<file path="src/rtl/trm_ctrl_fsm.sv">
// rtl/trm_ctrl_fsm.sv - TRM multi-cycle control sequencer
// Fetch/decode/execute/memory/writeback FSM driving PC, IR, ALU, RF and memory-port controls.
module trm_ctrl_fsm #(
  parameter int CNT_W = 32
) (
  input  logic             clk,
  input  logic             rst_n,
  input  logic             run,
  input  logic [15:0]      instr,
  input  logic             mem_gnt,
  input  logic             mem_rvalid,
  input  logic             cond_true,
  output logic             mem_req,
  output logic             mem_we,
  output logic             mem_byte,
  output logic             addr_sel,
  output logic             ld_signed,
  output logic             ir_load,
  output logic             addr_load,
  output logic             pc_en,
  output logic             pc_sel,
  output logic [2:0]       alu_cls,
  output logic [3:0]       alu_fn,
  output logic             alu_imm,
  output logic             rf_we,
  output logic             wb_sel,
  output logic             halted,
  output logic             illegal,
  output logic [CNT_W-1:0] retired
);

  localparam logic [2:0] OP_ALU  = 3'b000;
  localparam logic [2:0] OP_SHF  = 3'b001;
  localparam logic [2:0] OP_LDST = 3'b010;
  localparam logic [2:0] OP_BR   = 3'b100;
  localparam logic [2:0] OP_TST  = 3'b101;
  localparam logic [2:0] OP_SYS  = 3'b111;

  typedef enum logic [3:0] {
    S_FETCH  = 4'd0,
    S_FWAIT  = 4'd1,
    S_DECODE = 4'd2,
    S_EXEC   = 4'd3,
    S_WB     = 4'd4,
    S_MEM    = 4'd5,
    S_MWAIT  = 4'd6,
    S_HALT   = 4'd7,
    S_TRAP   = 4'd8
  } state_t;

  state_t     state;
  logic [2:0] op_q;
  logic [3:0] fn_q;
  logic       i_q;
  logic [3:0] ra_q;

  logic [2:0] d_op;
  logic [3:0] d_fn;
  logic       legal;
  logic       is_hlt;
  logic       is_ldst;
  logic       is_branch;
  logic       is_store;
  logic       ra_nz;
  logic       unused_rb;

  assign d_op      = instr[15:13];
  assign d_fn      = instr[12:9];
  assign unused_rb = ^instr[3:0];
  assign is_hlt    = (d_op == OP_SYS) && (d_fn == 4'b1100);
  assign is_ldst   = (op_q == OP_LDST);
  assign is_branch = (op_q == OP_BR);
  assign is_store  = fn_q[2];
  assign ra_nz     = (ra_q != 4'd0);

  always_comb begin
    legal = 1'b0;
    case (d_op)
      OP_ALU:        legal = d_fn inside {4'b0000, 4'b0010, 4'b0011, 4'b0100, 4'b0101};
      OP_SHF:        legal = d_fn inside {4'b1000, 4'b1010, 4'b1011};
      OP_LDST:       legal = d_fn inside {4'b0000, 4'b0010, 4'b0011, 4'b0100, 4'b0110};
      OP_BR, OP_TST: legal = d_fn inside {4'b0000, 4'b0001, 4'b0100, 4'b0101, 4'b1000, 4'b1001};
      OP_SYS:        legal = is_hlt;
      default:       legal = 1'b0;
    endcase
  end

  // Controls are state decodes; only the handshake-dependent ones look at inputs.
  always_comb begin
    mem_req   = 1'b0;
    mem_we    = 1'b0;
    mem_byte  = 1'b0;
    addr_sel  = 1'b0;
    ld_signed = 1'b0;
    ir_load   = 1'b0;
    addr_load = 1'b0;
    pc_en     = 1'b0;
    pc_sel    = 1'b0;
    alu_cls   = 3'b000;
    alu_fn    = 4'b0000;
    alu_imm   = 1'b0;
    rf_we     = 1'b0;
    wb_sel    = 1'b0;
    case (state)
      S_FETCH: mem_req = run;
      S_FWAIT: ir_load = mem_rvalid;
      S_EXEC: begin
        if (is_ldst) begin
          alu_fn    = 4'b0100;
          alu_imm   = i_q;
          addr_load = 1'b1;
        end else if (is_branch) begin
          pc_en  = 1'b1;
          pc_sel = cond_true;
        end else begin
          alu_cls = op_q;
          alu_fn  = fn_q;
          alu_imm = i_q;
        end
      end
      S_WB: begin
        alu_cls = op_q;
        alu_fn  = fn_q;
        alu_imm = i_q;
        rf_we   = ra_nz;
        pc_en   = 1'b1;
      end
      S_MEM: begin
        mem_req   = 1'b1;
        addr_sel  = 1'b1;
        mem_we    = is_store;
        mem_byte  = fn_q[1];
        ld_signed = (fn_q == 4'b0010);
        pc_en     = mem_gnt && is_store;
      end
      S_MWAIT: begin
        // Sign-extension select stays valid while the load data returns.
        ld_signed = (fn_q == 4'b0010);
        rf_we     = mem_rvalid && ra_nz;
        wb_sel    = mem_rvalid;
        pc_en     = mem_rvalid;
      end
      default: ;
    endcase
  end

  always_ff @(posedge clk or negedge rst_n) begin
    if (!rst_n) begin
      state   <= S_FETCH;
      op_q    <= 3'b000;
      fn_q    <= 4'b0000;
      i_q     <= 1'b0;
      ra_q    <= 4'd0;
      halted  <= 1'b0;
      illegal <= 1'b0;
      retired <= '0;
    end else begin
      // Every retiring cycle is exactly a cycle that advances the PC.
      if (pc_en) retired <= retired + CNT_W'(1);
      case (state)
        S_FETCH:  if (run && mem_gnt) state <= S_FWAIT;
        S_FWAIT:  if (mem_rvalid) state <= S_DECODE;
        S_DECODE: begin
          op_q <= d_op;
          fn_q <= d_fn;
          i_q  <= instr[8];
          ra_q <= instr[7:4];
          if (!legal) begin
            state   <= S_TRAP;
            halted  <= 1'b1;
            illegal <= 1'b1;
          end else if (is_hlt) begin
            state  <= S_HALT;
            halted <= 1'b1;
          end else begin
            state <= S_EXEC;
          end
        end
        S_EXEC: begin
          if (is_ldst)        state <= S_MEM;
          else if (is_branch) state <= S_FETCH;
          else                state <= S_WB;
        end
        S_WB:    state <= S_FETCH;
        S_MEM:   if (mem_gnt) state <= is_store ? S_FETCH : S_MWAIT;
        S_MWAIT: if (mem_rvalid) state <= S_FETCH;
        S_HALT:  state <= S_HALT;
        S_TRAP:  state <= S_TRAP;
        default: state <= S_FETCH;
      endcase
    end
  end

endmodule

</file>
<file path="config.mk">
export PLATFORM = asap7
export DESIGN_NAME = trm_ctrl_fsm
export DESIGN_NICKNAME = d
export VERILOG_FILES = /design/src/rtl/trm_ctrl_fsm.sv
export SDC_FILE = /design/constraint.sdc
export NUM_CORES = 1
export LEC_CHECK = 0
export ABC_AREA = 1
export BUFFER_PORTS_ARGS = -buffer_cell BUFx4_ASAP7_75t_R
export CAP_MARGIN = 30
export CORE_ASPECT_RATIO = 0.8
export CORE_UTILIZATION = 55
export CORNER = TC
export DETAILED_ROUTE_END_ITERATION = 12
export HOLD_SLACK_MARGIN = 2.0
export PLACE_DENSITY_LB_ADDON = 0.08
export SYNTH_ARGS = -nofsm -noshare
export SYNTH_HDL_FRONTEND = slang
export SYNTH_SLANG_ARGS = --single-unit
export TNS_END_PERCENT = 30
</file>
<file path="constraint.sdc">
# times in ps, capacitances in fF
create_clock -name clk -period 500 [get_ports clk]
set_input_delay 150 -clock clk [delete_from_list [all_inputs] [get_ports clk]]
set_output_delay 150 -clock clk [all_outputs]
set_load 1 [all_outputs]
</file>
<file path="asap7_excerpts/config.mk">
# Some lines of asap7/config.mk
# A value set with ?= is a default, which the design's own settings replace.
export DONT_USE_CELLS          = *x1p*_ASAP7* *xp*_ASAP7*
export DONT_USE_CELLS          += SDF* ICG*
export IO_PLACER_H             ?= M4
export IO_PLACER_V             ?= M5
export PLACE_DENSITY ?= 0.60
export MIN_ROUTING_LAYER       ?= M2
export MIN_CLK_ROUTING_LAYER   ?= M4
export MAX_ROUTING_LAYER       ?= M7
</file>
<file path="asap7_excerpts/tech.lef">
# Some lines of asap7/lef/asap7_tech_1x_201209.lef
LAYER M1
  TYPE ROUTING ;
  DIRECTION VERTICAL ;
  PITCH 0.036 ;
  WIDTH 0.018 ;
END M1
LAYER M2
  TYPE ROUTING ;
  DIRECTION HORIZONTAL ;
  WIDTH 0.018 ;
  PITCH 0.045 0.036 ;
END M2
LAYER M3
  TYPE ROUTING ;
  DIRECTION VERTICAL ;
  PITCH 0.036 ;
  WIDTH 0.018 ;
END M3
LAYER M4
  TYPE ROUTING ;
  DIRECTION HORIZONTAL ;
  PITCH 0.048 ;
  WIDTH 0.024 ;
END M4
LAYER M5
  TYPE ROUTING ;
  DIRECTION VERTICAL ;
  PITCH 0.048 ;
  WIDTH 0.024 ;
END M5
LAYER M6
  TYPE ROUTING ;
  DIRECTION HORIZONTAL ;
  PITCH 0.064 ;
  WIDTH 0.032 ;
END M6
LAYER M7
  TYPE ROUTING ;
  DIRECTION VERTICAL ;
  PITCH 0.064 ;
  WIDTH 0.032 ;
  TYPE ROUTING ;
  DIRECTION VERTICAL ;
END M7
# Some lines of asap7/lef/asap7sc7p5t_28_R_1x_220121a.lef
SITE asap7sc7p5t
  CLASS CORE ;
  SIZE 0.054 BY 0.270 ;
END asap7sc7p5t
</file>
<file path="asap7_excerpts/setRC.tcl">
# Some lines of asap7/setRC.tcl
# kohm/um and fF/um, for estimates until the routed wires are extracted.
set_layer_rc -layer M2 -resistance 4.62311E-02 -capacitance 1.84542E-01
set_layer_rc -layer M3 -resistance 3.63251E-02 -capacitance 1.53955E-01
set_layer_rc -layer M4 -resistance 2.03083E-02 -capacitance 1.89434E-01
set_layer_rc -layer M5 -resistance 1.93005E-02 -capacitance 1.71593E-01
set_layer_rc -layer M6 -resistance 1.18619E-02 -capacitance 1.76146E-01
set_layer_rc -layer M7 -resistance 1.25311E-02 -capacitance 1.47030E-01
set_wire_rc -signal -resistance 3.23151E-02 -capacitance 1.73323E-01
set_wire_rc -clock -resistance 5.13971E-02 -capacitance 1.44549E-01
</file>
<file path="asap7_excerpts/cells.lib">
/* Parts of the Liberty data used for synthesis and timing (excerpt, values as in the source). It
   holds, for a selection of cell families, the type with the most instances after synthesis of run
   1. It also covers part of the worst setup path after layout of run 1. Delay tables are given for
   some arcs of that path. Further tables are examples, with their first few index points only.
   Units and nominal conditions, the same in each file, are given once. Everything else is left out.
   */
/* asap7/lib/NLDM/asap7sc7p5t_AO_RVT_TT_nldm_211120.lib.gz */
library (asap7sc7p5t_AO_RVT_TT_nldm_211120) {
  delay_model : table_lookup;
  capacitive_load_unit (1,ff);
  leakage_power_unit : "1pW";
  time_unit : "1ps";
  voltage_unit : "1V";
  input_threshold_pct_fall : 50;
  input_threshold_pct_rise : 50;
  nom_temperature : 25;
  nom_voltage : 0.7;
  output_threshold_pct_fall : 50;
  output_threshold_pct_rise : 50;
  slew_lower_threshold_pct_fall : 10;
  slew_lower_threshold_pct_rise : 10;
  slew_upper_threshold_pct_fall : 90;
  slew_upper_threshold_pct_rise : 90;
  operating_conditions (PVT_0P7V_25C) {
    process : 1;
    temperature : 25;
    voltage : 0.7;
  }
  lu_table_template (delay_template_7x7_x1) {
    variable_1 : input_net_transition;
    variable_2 : total_output_net_capacitance;
  }
  cell (AO21x1_ASAP7_75t_R) {
    area : 0.08748;
    pin (Y) {
      direction : output;
      function : "(A1 * A2) + (B)";
      timing () {
        related_pin : "A1";
        timing_sense : positive_unate;
        timing_type : combinational;
        cell_fall (delay_template_7x7_x1) {
          index_1 ("5, 10, 20, 40, 80, 160, 320");
          index_2 ("0.72, 1.44, 2.88, 5.76, 11.52, 23.04, 46.08");
          values ( \
            "19.7031, 22.7409, 27.9998, 37.6705, 56.4655, 93.8288, 168.438", \
            "21.1685, 24.2102, 29.479, 39.152, 57.9507, 95.3155, 169.927", \
            "24.4273, 27.4572, 32.7291, 42.4191, 61.2048, 98.5724, 173.187", \
            "29.9196, 33.0527, 38.3962, 48.1216, 66.9248, 104.294, 178.916", \
            "37.4254, 40.6912, 46.1233, 55.9614, 74.99, 112.415, 187.007", \
            "47.9508, 51.4268, 57.055, 66.9553, 86.0345, 123.617, 198.318", \
            "62.997, 66.9094, 72.9047, 83.1086, 101.932, 139.464, 214.216" \
          );
        }
      }
    }
    pin (A1) {
      direction : input;
      capacitance : 0.556025;
    }
    pin (A2) {
      direction : input;
      capacitance : 0.57002;
    }
    pin (B) {
      direction : input;
      capacitance : 0.570737;
    }
  }
}
/* asap7/lib/NLDM/asap7sc7p5t_INVBUF_RVT_TT_nldm_220122.lib.gz */
library (asap7sc7p5t_INVBUF_RVT_TT_nldm_211120) {
  lu_table_template (delay_template_7x7_x1) {
    variable_1 : input_net_transition;
    variable_2 : total_output_net_capacitance;
  }
  cell (INVx1_ASAP7_75t_R) {
    area : 0.04374;
    leakage_power () {
      value : 51.1588;
    }
    pin (Y) {
      direction : output;
      function : "!A";
    }
    pin (A) {
      direction : input;
      capacitance : 0.619928;
    }
  }
  cell (INVx2_ASAP7_75t_R) {
    area : 0.05832;
    pin (Y) {
      direction : output;
      function : "!A";
      timing () {
        related_pin : "A";
        timing_sense : negative_unate;
        timing_type : combinational;
        cell_fall (delay_template_7x7_x1) {
          index_1 ("5, 10, 20, 40, 80, 160, 320");
          index_2 ("1.44, 2.88, 5.76, 11.52, 23.04, 46.08, 92.16");
          values ( \
            "5.72438, 8.12161, 12.8499, 22.1735, 40.862, 78.2716, 153.012", \
            "7.30973, 9.83937, 14.5092, 23.8839, 42.5137, 79.938, 154.639", \
            "9.59509, 12.9774, 18.1067, 27.4291, 46.1422, 83.5147, 158.124", \
            "12.5998, 17.2747, 24.2315, 34.7631, 53.3924, 90.5851, 165.239", \
            "16.4394, 22.9061, 32.6405, 46.77, 67.9027, 104.956, 179.416", \
            "21.1929, 30.1373, 43.4081, 62.7872, 91.71, 134.283, 208.809", \
            "26.7563, 38.9331, 57.5861, 84.5454, 124.127, 182.486, 267.653" \
          );
        }
      }
    }
    pin (A) {
      direction : input;
      capacitance : 1.19281;
    }
  }
}
/* asap7/lib/NLDM/asap7sc7p5t_SEQ_RVT_TT_nldm_220123.lib */
library (asap7sc7p5t_SEQ_RVT_TT_nldm_220123) {
  power_lut_template (passive_power_template_7x1) {
    variable_1 : input_transition_time;
  }
  cell (DFFASRHQNx1_ASAP7_75t_R) {
    area : 0.37908;
    leakage_power () {
      value : 288.555;
    }
    pin (QN) {
      direction : output;
      function : "IQN";
    }
    pin (CLK) {
      direction : input;
      capacitance : 0.462899;
      internal_power () {
        when : "(!D * !RESETN * !SETN * !QN)";
        rise_power (passive_power_template_7x1) {
          index_1 ("5, 10");
          values ( \
            "0.267014, 0.264108" \
          );
        }
      }
    }
    pin (D) {
      direction : input;
      capacitance : 0.561679;
    }
    pin (RESETN) {
      direction : input;
      capacitance : 0.73979;
    }
    pin (SETN) {
      direction : input;
      capacitance : 1.07945;
    }
    ff (IQN,IQNN) {
      clear : "!SETN";
      clocked_on : "CLK";
      next_state : "!D";
      preset : "!RESETN";
    }
  }
}
/* asap7/lib/NLDM/asap7sc7p5t_SIMPLE_RVT_TT_nldm_211120.lib.gz */
library (asap7sc7p5t_SIMPLE_RVT_TT_nldm_211120) {
  lu_table_template (delay_template_7x7_x1) {
    variable_1 : input_net_transition;
    variable_2 : total_output_net_capacitance;
  }
  cell (NAND2x2_ASAP7_75t_R) {
    area : 0.1458;
    pin (Y) {
      direction : output;
      function : "(!A) + (!B)";
      timing () {
        related_pin : "B";
        timing_sense : negative_unate;
        timing_type : combinational;
        cell_rise (delay_template_7x7_x1) {
          index_1 ("5, 10, 20, 40, 80, 160, 320");
          index_2 ("1.44, 2.88, 5.76, 11.52, 23.04, 46.08, 92.16");
          values ( \
            "8.55846, 11.6375, 17.5814, 29.141, 52.0179, 97.6616, 188.907", \
            "10.295, 13.3457, 19.2224, 30.8196, 53.7091, 99.3381, 190.594", \
            "13.4508, 16.9193, 22.8014, 34.3481, 57.3793, 103.087, 194.19", \
            "17.9853, 22.6464, 30.0821, 42.0118, 64.8345, 110.384, 201.503", \
            "24.4276, 30.8978, 40.9095, 56.0028, 79.8764, 125.16, 216.191", \
            "33.6499, 42.5444, 56.2274, 77.4247, 108.551, 155.981, 247.081", \
            "47.8284, 59.1631, 78.1231, 107.036, 149.713, 212.42, 307.624" \
          );
        }
      }
    }
    pin (A) {
      direction : input;
      capacitance : 1.92205;
    }
    pin (B) {
      direction : input;
      capacitance : 2.03952;
    }
  }
  cell (NOR2x1_ASAP7_75t_R) {
    area : 0.08748;
    leakage_power () {
      value : 82.0628;
    }
    pin (Y) {
      direction : output;
      function : "(!A * !B)";
    }
    pin (A) {
      direction : input;
      capacitance : 1.00136;
    }
    pin (B) {
      direction : input;
      capacitance : 1.01718;
    }
  }
}
</file>
* Yosys cells after proc, flatten, opt, wreduce, memory -nomap -nowiden
Index checks and enable logic that the tools add are counted.
** Storage, ports and cells
- Register bits :: 50
- Latch bits :: 0
- Memory bits (writable) :: 0
- Bits in read-only memories :: 0
- Input bits :: 22
- Output and inout port bits :: 53
- Logic and storage cells :: 97
- Memories :: 0
** Operators by class
- $add $sub $neg :: 1
- $mul :: 0
- Divide/modulo/power cells :: 0
- $lt $le $gt $ge :: 0
- Equality and inequality tests :: 32
- Shift-type cells :: 0
- Multiplexer cells :: 38
- Bitwise operators :: 1
- Reductions and logical operators :: 17
** Operators with widths (count)
- $add 32x1->32 const B :: 1
- $pmux 4 s8 :: 1
- $eq 4x3->1 const B :: 7
- $mux 4 :: 7
- $eq 4x4->1 const B :: 6
- $eq 4x2->1 const B :: 5
- $mux 3 :: 6
- $mux 1 :: 17
- $eq 3x3->1 const B :: 4
- $reduce_bool 5->1 :: 2
- $eq 4x1->1 const B :: 2
- $logic_not 4->1 :: 2
- $ne 2x2->1 const B :: 4
- $pmux 4 s2 :: 1
- $eq 3x2->1 const B :: 2
- $pmux 1 s2 :: 3
- $pmux 3 s2 :: 1
- $reduce_bool 6->1 :: 1
- $pmux 1 s5 :: 1
- $logic_and 1x1->1 :: 4
- $pmux 1 s4 :: 1
- $reduce_and 2->1 :: 2
- $reduce_and 4->1 :: 1
- $reduce_bool 4->1 :: 1
- 6 further kinds :: 7

* Logic depth before layout (Yosys ltp)
Gate-level depths: netlist of run 1.
- Depth in word-level cells :: 5
- Mapped depth :: 10

* Worst setup path before layout of run 1
Ideal clock, no wire load.
- Path kind :: in2out
- From :: input mem_rvalid
- To :: output pc_en
- Arrival :: 274.2 ps
- Required time :: 350.0 ps
- Setup slack :: 75.8 ps
- Cell stages on the path :: 5
- Path through :: INVx1 AOI211x1 NOR2x2 NAND2x2 BUFx5
** Between the ends
- Cells in the longest elaborated chain, start to end :: 1
** RTL lines
- from (decl) :: line 11 : input logic mem_rvalid,
- $pmux 1 s4 :: line 104 : case (state)
- to (decl) :: line 20 : output logic pc_en,
No other way between the ends.

* Worst setup path in the final report of run 1
- From :: register state[3]
- To :: output alu_fn[2]
** Between the ends
- Cells in the longest elaborated chain, start to end :: 2
- Elaborated cells between the ends (all ways) :: 3
- Those cells by class :: 2 x eq/ne; 1 x mux
** RTL lines
- from (decl) :: line 51 : state_t state;
- from (signal assigned) :: line 185 : S_MEM: if (mem_gnt) state <= is_store ? S_FETCH : S_MWAIT;
- $eq 4x3->1 / $eq 4x2->1 (equally long branches) :: line 104
- $pmux 4 s2 * :: line 104
- to (decl) :: line 23 : output logic [3:0] alu_fn,
Every way passes the cells marked *; elsewhere a longest branch is shown, timed or not.

* The excerpt's cells in the synthesized netlist of run 1
** Instances and area
- INVx1 :: count 72, area 3.149 µm²
- NOR2x1 :: count 51, area 4.461 µm²
- DFFASRHQNx1 :: count 50, area 18.954 µm²
- AO21x1 :: count 25, area 2.187 µm²
- NAND2x2 :: count 9, area 1.312 µm²
- INVx2 :: count 4, area 0.233 µm²
- types not in the excerpt (24) :: count 164, area 18.487 µm²
- all cells :: count 375, area 48.785 µm²

* Cell delays on the worst setup path of the routed design of run 1
With extracted wires. A load is pins plus wire; the timer also models wire resistance, so a delay can differ from the table's value at that load.
** Start of the path
- Path kind :: reg2out
- Clock arrival at the launching flip-flop :: 57.5 ps
** Arc by arc
- DFFASRHQNx1 :: timing arc CLK to QN, transitions rise to fall, wire delay to the input 0.0 ps, input slew 44.9 ps, fanout 3, output load 3.29 fF, arc delay 80.8 ps
- NAND2x2 :: timing arc A to Y, transitions fall to rise, wire delay to the input 0.3 ps, input slew 41.5 ps, fanout 3, output load 3.02 fF, arc delay 25.9 ps
- INVx2 :: timing arc A to Y, transitions rise to fall, wire delay to the input 0.1 ps, input slew 26.8 ps, fanout 7, output load 6.41 fF, arc delay 20.9 ps
- NAND2x2 :: timing arc B to Y, transitions fall to rise, wire delay to the input 0.9 ps, input slew 27.8 ps, fanout 3, output load 3.95 fF, arc delay 21.4 ps
- INVx1 :: timing arc A to Y, transitions rise to fall, wire delay to the input 0.3 ps, input slew 28.3 ps, fanout 2, output load 1.74 fF, arc delay 16.3 ps
- AND2x2 :: timing arc B to Y, transitions fall to fall, wire delay to the input 0.1 ps, input slew 18.7 ps, fanout 3, output load 3.02 fF, arc delay 27.1 ps
- AO21x1 :: timing arc A1 to Y, transitions fall to fall, wire delay to the input 0.1 ps, input slew 15.6 ps, fanout 4, output load 2.89 fF, arc delay 31.2 ps
- AO21x1 :: timing arc A1 to Y, transitions fall to fall, wire delay to the input 0.2 ps, input slew 25.1 ps, fanout 1, output load 0.70 fF, arc delay 25.8 ps
- BUFx4 :: timing arc A to Y, transitions fall to fall, wire delay to the input 0.1 ps, input slew 10.3 ps, fanout 1, output load 1.14 fF, arc delay 25.8 ps
** At the end point
- Arrival :: 335.0 ps
- Required time :: 350.0 ps
- Setup slack :: 15.0 ps

==> results.ini, run 1 <==
[status]
outcome = finished clean

[job]
cap_violations = 0

[setup_path]
start_kind = register
worstSetupPathType = reg2out
cpPeakStageDelay_ps = 81
critPathBufInv = 3
cp.required_ps = 350
arrival_ps = 335
worstPathCellList = NAND2x2 -> INVx2 -> NAND2x2 -> INVx1 -> AND2x2 -> AO21x1 -> AO21x1 -> BUFx4
cp-end-kind = primary output
critPathTopFamily = flip-flops
crit_slowest_cell = DFFASRHQNx1
cp_max_fo = 7

[drt]
routed_wl_um = 910
route.detailed.drc = 0
wl_m4_um = 106
wl_m3_um = 418
vias = 3504
wl_m2_um = 358
ant_nets = 0
routedWlPerCell_um = 1.62
drtIter0Drc = 70
first_pass_iters = 2
via_per_inst = 6.22

[clock_network]
cts_num_sinks = 50
clockBufferDepth = 2
numCtsBuffers = 5
cts_max_level = 2
clk_latency_ps = 58
clockRootBuffer = BUFx2
cts_tree = done
postCtsResizedCells = 0
clkTransAtPathRegs_ps = 45

[power_and_ir_drop]
p_seq_share_pct = 32.6
p_leak_nw = 49.9
p_comb_share_pct = 56.4
p_int_w = 0.000281
ir_worst_vdd_mv = 3.88
p_switching_w = 0.000213
p_clk_share_pct = 11.0
powerDensity_nw_per_um2 = 8170
switching_share_pct = 43.1

[grt]
overflow = 0
first_global_vias = 3269
grt_first_pass_wirelength_mm = 1.50
grt_use_total_pct = 8.82
grt_max_degree = 51

[sta]
setup_viol = 0
setup_tns_ps = 0
fin_crit_ps = 485
slew_headroom_pct = 53.9
finalMaxSlewViolations = 0
period_share_pct = 97.0
rsz0062_at_grt = no
hold_violations = 0
tightest_slew_ps = 148
clock_skew_ps = 7.18
fmax_ghz = 2.06

[floorplan]
die_h_um = 10.4
die_w_um = 12.5
die_area_um2 = 131
start_util_pct = 57.5
core-area_um2 = 84.9
ios = 75
rows = 30

[synthesis]
netlist_area_um2 = 48.8
ys_seq_area_share_pct = 38.9
synth_top_area_share_pct = 38.9
ys.flop_type = DFFASRHQNx1
synth_cells = 375
avgSynthCellArea_um2 = 0.130
synth_cell_type_count = 30
yosysTopAreaCell = DFFASRHQNx1
ys_top_cells_by_count = INVx1, NOR2x1, DFFASRHQNx1
yosys_warnings = 1
ys_ff_latch = 50
ys_async_sr_fraction_pct = 100
yosysMostFrequentCell = INVx1
synth_area_leaders = DFFASRHQNx1, NOR2x1, INVx1

[cells_and_area]
seq_area_um2 = 19.0
syn_to_final_growth_pct = 23.9
drive_gt1_share_pct = 31.6
nFillCells = 500
final_cell_count_no_fill = 563
fin_nets = 525
multiInputGateArea_um2 = 25.8
n_antenna_cell = 0

[placement]
place_hpwl_um = 737
dp_cells = 551
io_buffers = 70
gp_congestion = 0.547

[hold_path]
hold_class = reg2reg

[registers in the layout, indices dropped and copies added, names as in the netlist]
signal	flops
fn_q	4
halted	1
i_q	1
illegal	1
op_q	3
ra_q	4
retired	32
state	4
[worst register-to-register path, stage by stage (launching register included)]
cell	delay, ps
DFFASRHQNx1	80
BUFx3	27
INVx2	9
NAND2x2	20
NOR2x2	27
NAND3x2	30
NAND2x2	15
BUFx3	47
INVx2	51
NOR2x1	27
XOR2x2	36
[timing repair]
item / 4_1_cts / 5_1_grt
setup buffers: 0 / 5
setup endpoints to repair: 0 / 4
hold buffers: 0 / 0
[power by group through the flow]
| stage | Clock [W] | Sequential (W) | Combinational, W |
|---|---|---|---|
| after detailed placement | 0 | 0.000167 | 0.000269 |
| after CTS | 0.0000553 | 0.000163 | 0.000269 |
| after floorplan | 0 | 0.000161 | 0.000216 |
| after global routing | 0.0000581 | 0.000163 | 0.000292 |
| final | 0.0000542 | 0.000161 | 0.000279 |
| after global placement | 0 | 0.000166 | 0.000266 |
[routing by layer]
metal	share of wire, %	track usage (%)
M2	39	22.6
M3	46	15.9
M4	12	2.85
M5	2.9	2.21
M6	0	0
M7	0	0
[logic make-up after synthesis]
logic type / count (synthesis) / synth area share (%)
other: 1 / 0.0897
AOI/OAI and AO/OA: 64 / 13.8
and+or+nand+nor: 159 / 32.5
buffers and inverters: 81 / 8.19
xor gates and xnor gates: 20 / 6.60
DFF: 50 / 38.9
[per-stage QoR]
stage / utilization (%) / worst slack [ps] / power [W] / hold WS, ps / cell area [µm²]
2_1_floorplan: - / 75.8 / 0.000377 / 53.8 / 50.9
3_3_place_gp: 70.0 / 51.3 / 0.000432 / 55.9 / 59.4
6_report: 71.2 / 15.0 / 0.000494 / 54.2 / 60.4
5_1_grt: 71.2 / 1.35 / 0.000513 / 56.7 / 60.4
3_5_place_dp: 70.0 / 53.3 / 0.000435 / 56.5 / 59.4
4_1_cts: 70.7 / 4.69 / 0.000488 / 54.9 / 60.0
[placed cells by master, fill, tap and decap left out, types with 7 or more instances in the layout]
cell         synthesis  layout
XOR2x2              19      19
DFFASRHQNx1         50      50
INVx1               72      72
OA21x2              12      12
NAND2x1             30      30
OAI21x1             10      10
BUFx4                0      70
NAND3x1              8       8
BUFx3                1       7
NOR2x1              51      51
AND3x1              17      17
AO21x1              25      25
AOI21x1             12      12
NAND2x2              9       9
AND2x2              22      22
TIEHIx1              1      50
OR3x1                9       9
[worst paths after layout]
| path | endpoint | slack [ps] | startpoint | cells past startpoint |
|---|---|---|---|---|
| max in group asynchronous | retired[0] | 358 | rst_n | 1 |
| min reg2reg | illegal | 54 | illegal | 1 |
| max reg2reg | retired[23] | 114 | state[2] | 10 |
| max | alu_fn[2] | 15 | state[3] | 8 |
| min in group asynchronous | retired[20] | 110 | rst_n | 1 |
| min | illegal | 54 | illegal | 1 |
[final cells by class]
| class | count | share of cell area, % |
|---|---|---|
| clock buffer | 6 | 0.893 |
| clock inverter | 1 | 0.121 |
| inverter | 76 | 5.60 |
| multi-input combinational | 243 | 42.7 |
| sequential | 50 | 31.4 |
| tap | 60 | 2.90 |
| tie | 50 | 3.62 |
| timing repair buffer | 77 | 12.8 |
Power figures use the tool's default switching activity.
==> run 2, diff against run 1 <==
CORE_UTILIZATION = 61   (was 55)
==> run 2 against run 1 <==
Compared with the run above: sequential share of layout area increased by 0.061 points; global-route usage increased by 0.41 points; design area decreased by 0.19%; non-clock buffer count decreased by 3; worst hold slack got worse by 1.1 ps; critical path type unchanged.
==> results.ini, run 2 (synthesis gave the netlist of run 1 again) <==
[cells_and_area]
final_cell_area_um2 = 60.3  ; -0.19%
syn_to_final_growth_pct = 23.6
n_antenna_cell = 0  ; unchanged
drive_gt1_share_pct = 31.3  ; -0.27 points
regMostFlops = retired
layout_common_cells = INVx1, BUFx4, NOR2x1, DFFASRHQNx1, TIEHIx1
final_common_cell = INVx1
largest_register_ffs = 32  ; unchanged
fin_nets = 522  ; -0.57%

[hold_path]
hold_class = reg2reg

[job]
cap_violations = 0  ; unchanged

[placement]
dpl_cell_area_um2 = 59.2  ; -0.25%
place_hpwl_um = 716  ; -2.9%
gp_congestion = 0.572  ; +4.6%
io_buffers = 70  ; unchanged

[power_and_ir_drop]
p_clk_share_pct = 12.8  ; +1.8 points
ir_worst_vdd_mv = 4.12  ; +6.0%
switching_share_pct = 42.6  ; -0.50 points
p_leak_nw = 49.8  ; -0.16%
p_seq_share_pct = 32.3  ; -0.3 points
p_switching_w = 0.000213  ; about the same
powerDensity_nw_per_um2 = 8280  ; +1.4%
p_comb_share_pct = 54.9  ; -1.5 points
p_int_w = 0.000287  ; +2.1%

[clock_network]
clockBufferDepth = 2  ; unchanged
clkTransAtPathRegs_ps = 45  ; about the same
clockRootBuffer = BUFx2
cts.hold.buffers_added = 0  ; unchanged
numCtsBuffers = 5  ; unchanged
postCtsResizedCells = 0  ; unchanged
cts_max_level = 2  ; unchanged
cts_num_sinks = 50  ; unchanged
cts_setup_buffers = 0  ; unchanged
cts_tree = done
clk_latency_ps = 57  ; about the same

[sta]
slew_headroom_pct = 35.9  ; -18 points
hold_violations = 0  ; unchanged
finalMaxSlewViolations = 0  ; unchanged
setup_viol = 0  ; unchanged
fmax_ghz = 2.06  ; about the same
rsz0062_at_grt = no
setup_tns_ps = 0  ; unchanged
period_share_pct = 97.0  ; about the same
fin_crit_ps = 485  ; +0.200 ps
tightest_slew_ps = 205  ; +57.4 ps
clock_skew_ps = 6.31  ; -0.862 ps

[drt]
vias = 3437  ; -1.9%
routed_wl_um = 891  ; -2.1%
drtIter0Drc = 105  ; +50%
first_pass_iters = 4  ; +2
route.detailed.drc = 0  ; unchanged
via_per_inst = 6.15  ; -1.2%
routedWlPerCell_um = 1.59  ; -1.4%
ant_nets = 0  ; unchanged

[setup_path]
critPathBufInv = 2  ; -1
arrival_ps = 335  ; about the same
critical_path.startpoint = state[1]
reg2reg_from = state[1]
rr_worst_depth = 9  ; -1
worstPathCellList = NOR2x1 -> NAND2x2 -> INVx1 -> AND2x2 -> AO21x1 -> AO21x1 -> BUFx4
r2r_slack_ps = 119  ; +4 ps
start_kind = register
cp_max_fo = 6  ; -1
critPathTopFamily = flip-flops
worstSetupPathType = reg2out
cp-end-kind = primary output
worst_path_most_repeated_cell = AO21x1
crit_slowest_cell = DFFASRHQNx1
cpPeakStageDelay_ps = 94  ; +13 ps
cp.required_ps = 350  ; about the same
cp.depth = 7  ; -1
endpoint = alu_fn[2]
r2r_end = retired[23]

[grt]
grt_use_total_pct = 9.23  ; +0.41 points
first_global_vias = 3311  ; +1.3%
grt_max_degree = 51  ; unchanged
grt_first_pass_wirelength_mm = 1.46  ; -2.4%
overflow = 0  ; unchanged

[floorplan]
ios = 75  ; unchanged
die_h_um = 10.0  ; -4.1%
start_util_pct = 62.7  ; +5.2 points
core-area_um2 = 77.8  ; -8.3%
die_w_um = 12.0  ; -4.2%
rows = 29  ; -3.3%
die_area_um2 = 120  ; -8.1%

[status]
outcome = finished clean

-- run 2: changes by cell type in the layout (fill, tap and decap cells not counted), sizes merged --
cell,before,now
INV,77,76
BUF,83,82
-- run 2: worst min-delay path by stage --
stage / startpoint / to / slack [ps] / depth (start not counted)
4_1_cts: illegal / illegal / 53 / 1
6_report: illegal / illegal / 53 / 1
3_3_place_gp: illegal / illegal / 55 / 1
5_1_grt: illegal / illegal / 55 / 1
3_5_place_dp: illegal / illegal / 55 / 1
2_1_floorplan: illegal / illegal / 54 / 1
-- run 2: per-layer routing --
metal  part of all wire (%)  track usage, %  routed length (µm)  vias to the layer above
M7                        0               0                   0                        -
M6                        0               0                   0                        0
M5                      3.9            2.46                  35                        0
M4                      9.4            2.29                  84                       49
M3                       48            18.6                 431                      213
M2                       38            21.5                 340                     1822
M1                        -               -                   -                     1353
-- run 2: power by group through the flow --
stage          logic (W)  clock network, W  registers, W
2_1_floorplan   0.000216                 0      0.000161
3_3_place_gp    0.000264                 0      0.000166
3_5_place_dp    0.000268                 0      0.000167
4_1_cts         0.000269         0.0000644      0.000163
5_1_grt         0.000288         0.0000674      0.000163
6_report        0.000274         0.0000641      0.000161
-- run 2: layout make-up --
class | instances | area, µm²
tap | 58 | 1.69
clock buffer | 8 | 0.816
timing repair buffer | 74 | 7.49
multi-input combinational | 243 | 25.8
fill | 404 | 17.5
sequential | 50 | 19.0
inverter | 76 | 3.38
tie | 50 | 2.19
-- run 2: metrics by stage --
step | setup WS, ps | cells | total power, W | hold slack, ps | util (%)
3_3_place_gp | 54.0 | 548 | 0.000430 | 55.4 | 76.1
3_5_place_dp | 52.2 | 548 | 0.000434 | 55.4 | 76.1
5_1_grt | 4.76 | 559 | 0.000519 | 54.6 | 77.5
4_1_cts | 11.7 | 556 | 0.000496 | 53.3 | 77.2
6_report | 14.8 | 559 | 0.000500 | 53.1 | 77.5
2_1_floorplan | 75.8 | 424 | 0.000377 | 53.8 | -
==> run 3, diff against run 2 <==
CORE_UTILIZATION = 60   (was 61)
==> run 3 against run 2 <==
Compared with the run above: clock skew shrank 0.32 ps; count of clock-buffer cells in the layout shrank 2; combinational power hardly changed; register-to-register slack improved by 4 ps; highest routed layer unchanged; routed wire length rose by 1.1%; flip-flop and latch count stayed put; critical path type unchanged; global-route usage shrank 0.070 points.
==> results.ini, run 3 (synthesis gave the netlist of run 1 again) <==
[clock_network]
numCtsBuffers = 5  ; unchanged
cts_max_level = 2  ; unchanged
cts_tree = done
postCtsResizedCells = 0  ; unchanged
clkTransAtPathRegs_ps = 43  ; -2 ps
clk_latency_ps = 57  ; about the same
cts_num_sinks = 50  ; unchanged
clockBufferDepth = 2  ; unchanged
cts.hold.buffers_added = 0  ; unchanged
clockRootBuffer = BUFx2

[cells_and_area]
final_cell_area_um2 = 60.0  ; -0.48%
multiInputGateArea_um2 = 25.8  ; unchanged
finish.utilization_pct = 76.3  ; -1.2 points
regMostFlops = retired
drive_gt1_share_pct = 31.1  ; -0.28 points
final_common_cell = INVx1
layout_common_cells = INVx1, BUFx4, NOR2x1, DFFASRHQNx1, TIEHIx1
syn_to_final_growth_pct = 23.0
final_cell_count_no_fill = 557  ; -0.36%
largest_register_ffs = 32  ; unchanged
fin_nets = 521  ; -0.19%
seq_area_um2 = 19.0  ; unchanged
n_antenna_cell = 0  ; unchanged
nFillCells = 410  ; +1.5%

[hold_path]
min_delay_path_depth = 1  ; unchanged
hold_class = reg2reg

[sta]
setup_tns_ps = 0  ; unchanged
finalMaxSlewViolations = 0  ; unchanged
setup_viol = 0  ; unchanged
clock_skew_ps = 6.00  ; -0.319 ps
hold_violations = 0  ; unchanged
fmax_ghz = 2.07  ; +0.50%
tightest_slew_ps = 210  ; +5.28 ps
slew_headroom_pct = 34.3  ; -1.7 points
period_share_pct = 96.5  ; -0.48 points
rsz0062_at_grt = no
fin_crit_ps = 483  ; -2.41 ps

[floorplan]
die_w_um = 12.1  ; +0.69%
die_h_um = 10.1  ; +0.67%
start_util_pct = 62.0  ; -0.67 points
core-area_um2 = 78.6  ; +1.1%
die_area_um2 = 122  ; +1.4%
ios = 75  ; unchanged
rows = 29  ; unchanged

[power_and_ir_drop]
powerDensity_nw_per_um2 = 8130  ; -1.9%
ir_worst_vdd_mv = 4.19  ; +1.6%
fin_total_pwr_w = 0.000488  ; -2.4%
p_leak_nw = 49.4  ; -0.83%

[grt]
grt_use_total_pct = 9.16  ; -0.070 points
grt_max_degree = 51  ; unchanged
grt_first_pass_wirelength_mm = 1.46  ; -0.41%
first_global_vias = 3244  ; -2.0%
overflow = 0  ; unchanged

[drt]
via_per_inst = 6.23  ; +1.3%
wl_m4_um = 89  ; +6.0%
vias = 3470  ; +0.96%
ant_nets = 0  ; unchanged
wl_m3_um = 422  ; -2.1%
first_pass_iters = 4  ; unchanged
route.detailed.drc = 0  ; unchanged
routed_wl_um = 901  ; +1.1%
wl_m2_um = 358  ; +5.3%
drtIter0Drc = 58  ; -45%
routedWlPerCell_um = 1.62  ; +1.5%

[setup_path]
worst_path_most_repeated_cell = AO21x1
worstPathCellList = NOR2x1 -> NAND2x2 -> INVx1 -> AND2x2 -> AO21x1 -> AO21x1 -> BUFx4
crit_slowest_cell = DFFASRHQNx1
worstSetupPathType = reg2out
cp_max_fo = 6  ; unchanged
cp-end-kind = primary output
cp.required_ps = 350  ; about the same
cpPeakStageDelay_ps = 93  ; about the same
start_kind = register
arrival_ps = 333  ; -2 ps
rr_worst_depth = 9  ; unchanged

[placement]
dpl_cell_area_um2 = 59.2  ; unchanged
io_buffers = 70  ; unchanged
gp_congestion = 0.564  ; -1.3%
place_hpwl_um = 723  ; +0.99%
dp_cells = 548  ; unchanged

[job]
cap_violations = 0  ; unchanged

[status]
outcome = finished clean

-- run 3: through the flow --
stage	hold slack, ps	setup WS (ps)
2_1_floorplan	53.8	75.8
3_3_place_gp	55.9	54.7
3_5_place_dp	55.6	54.3
4_1_cts	53.8	9.64
5_1_grt	57.1	4.21
6_report	53.1	17.3
-- run 3: final cells by class --
type / count / area share, %
clock buffer: 6 / 0.899
tap: 58 / 2.82
sequential: 50 / 31.6
tie: 50 / 3.64
clock inverter: 1 / 0.121
multi-input combinational: 243 / 43.0
timing repair buffer: 73 / 12.3
inverter: 76 / 5.64
-- run 3: critical path, delay by kind of cell (launching register included) --
family	cells	cell delay, ps
simple gates	3	83
compound gates	2	57
buf+inv	2	42
flops	1	93
-- run 3: repair_timing --
action | 4_1_cts | 5_1_grt
setup buffers | 0 | 2
endpoints found under the hold margin | 0 | 0
endpoints found under the setup margin | 0 | 4
-- run 3: path summary, 6_finish.rpt --
path	slack (ps)	to	startpoint
max	17	alu_fn[2]	state[1]
min	53	illegal	illegal
max reg2reg	122	retired[23]	state[1]
min reg2reg	53	illegal	illegal
max in group asynchronous	354	fn_q[3]	rst_n
min in group asynchronous	100	retired[20]	rst_n
-- run 3: power by group --
group          internal (W)  switching (W)
logic              0.000122       0.000151
clock network     0.0000179      0.0000363
registers          0.000137      0.0000241
total              0.000276       0.000211
-- run 3: per-layer routing --
metal / GRT usage, % / vias up / part of all wire, %
M1: - / 1350 / -
M6: 0 / 0 / 0
M7: 0 / - / 0
M3: 17.6 / 210 / 47
M4: 2.55 / 45 / 9.9
M2: 22.2 / 1865 / 40
M5: 2.45 / 0 / 3.4
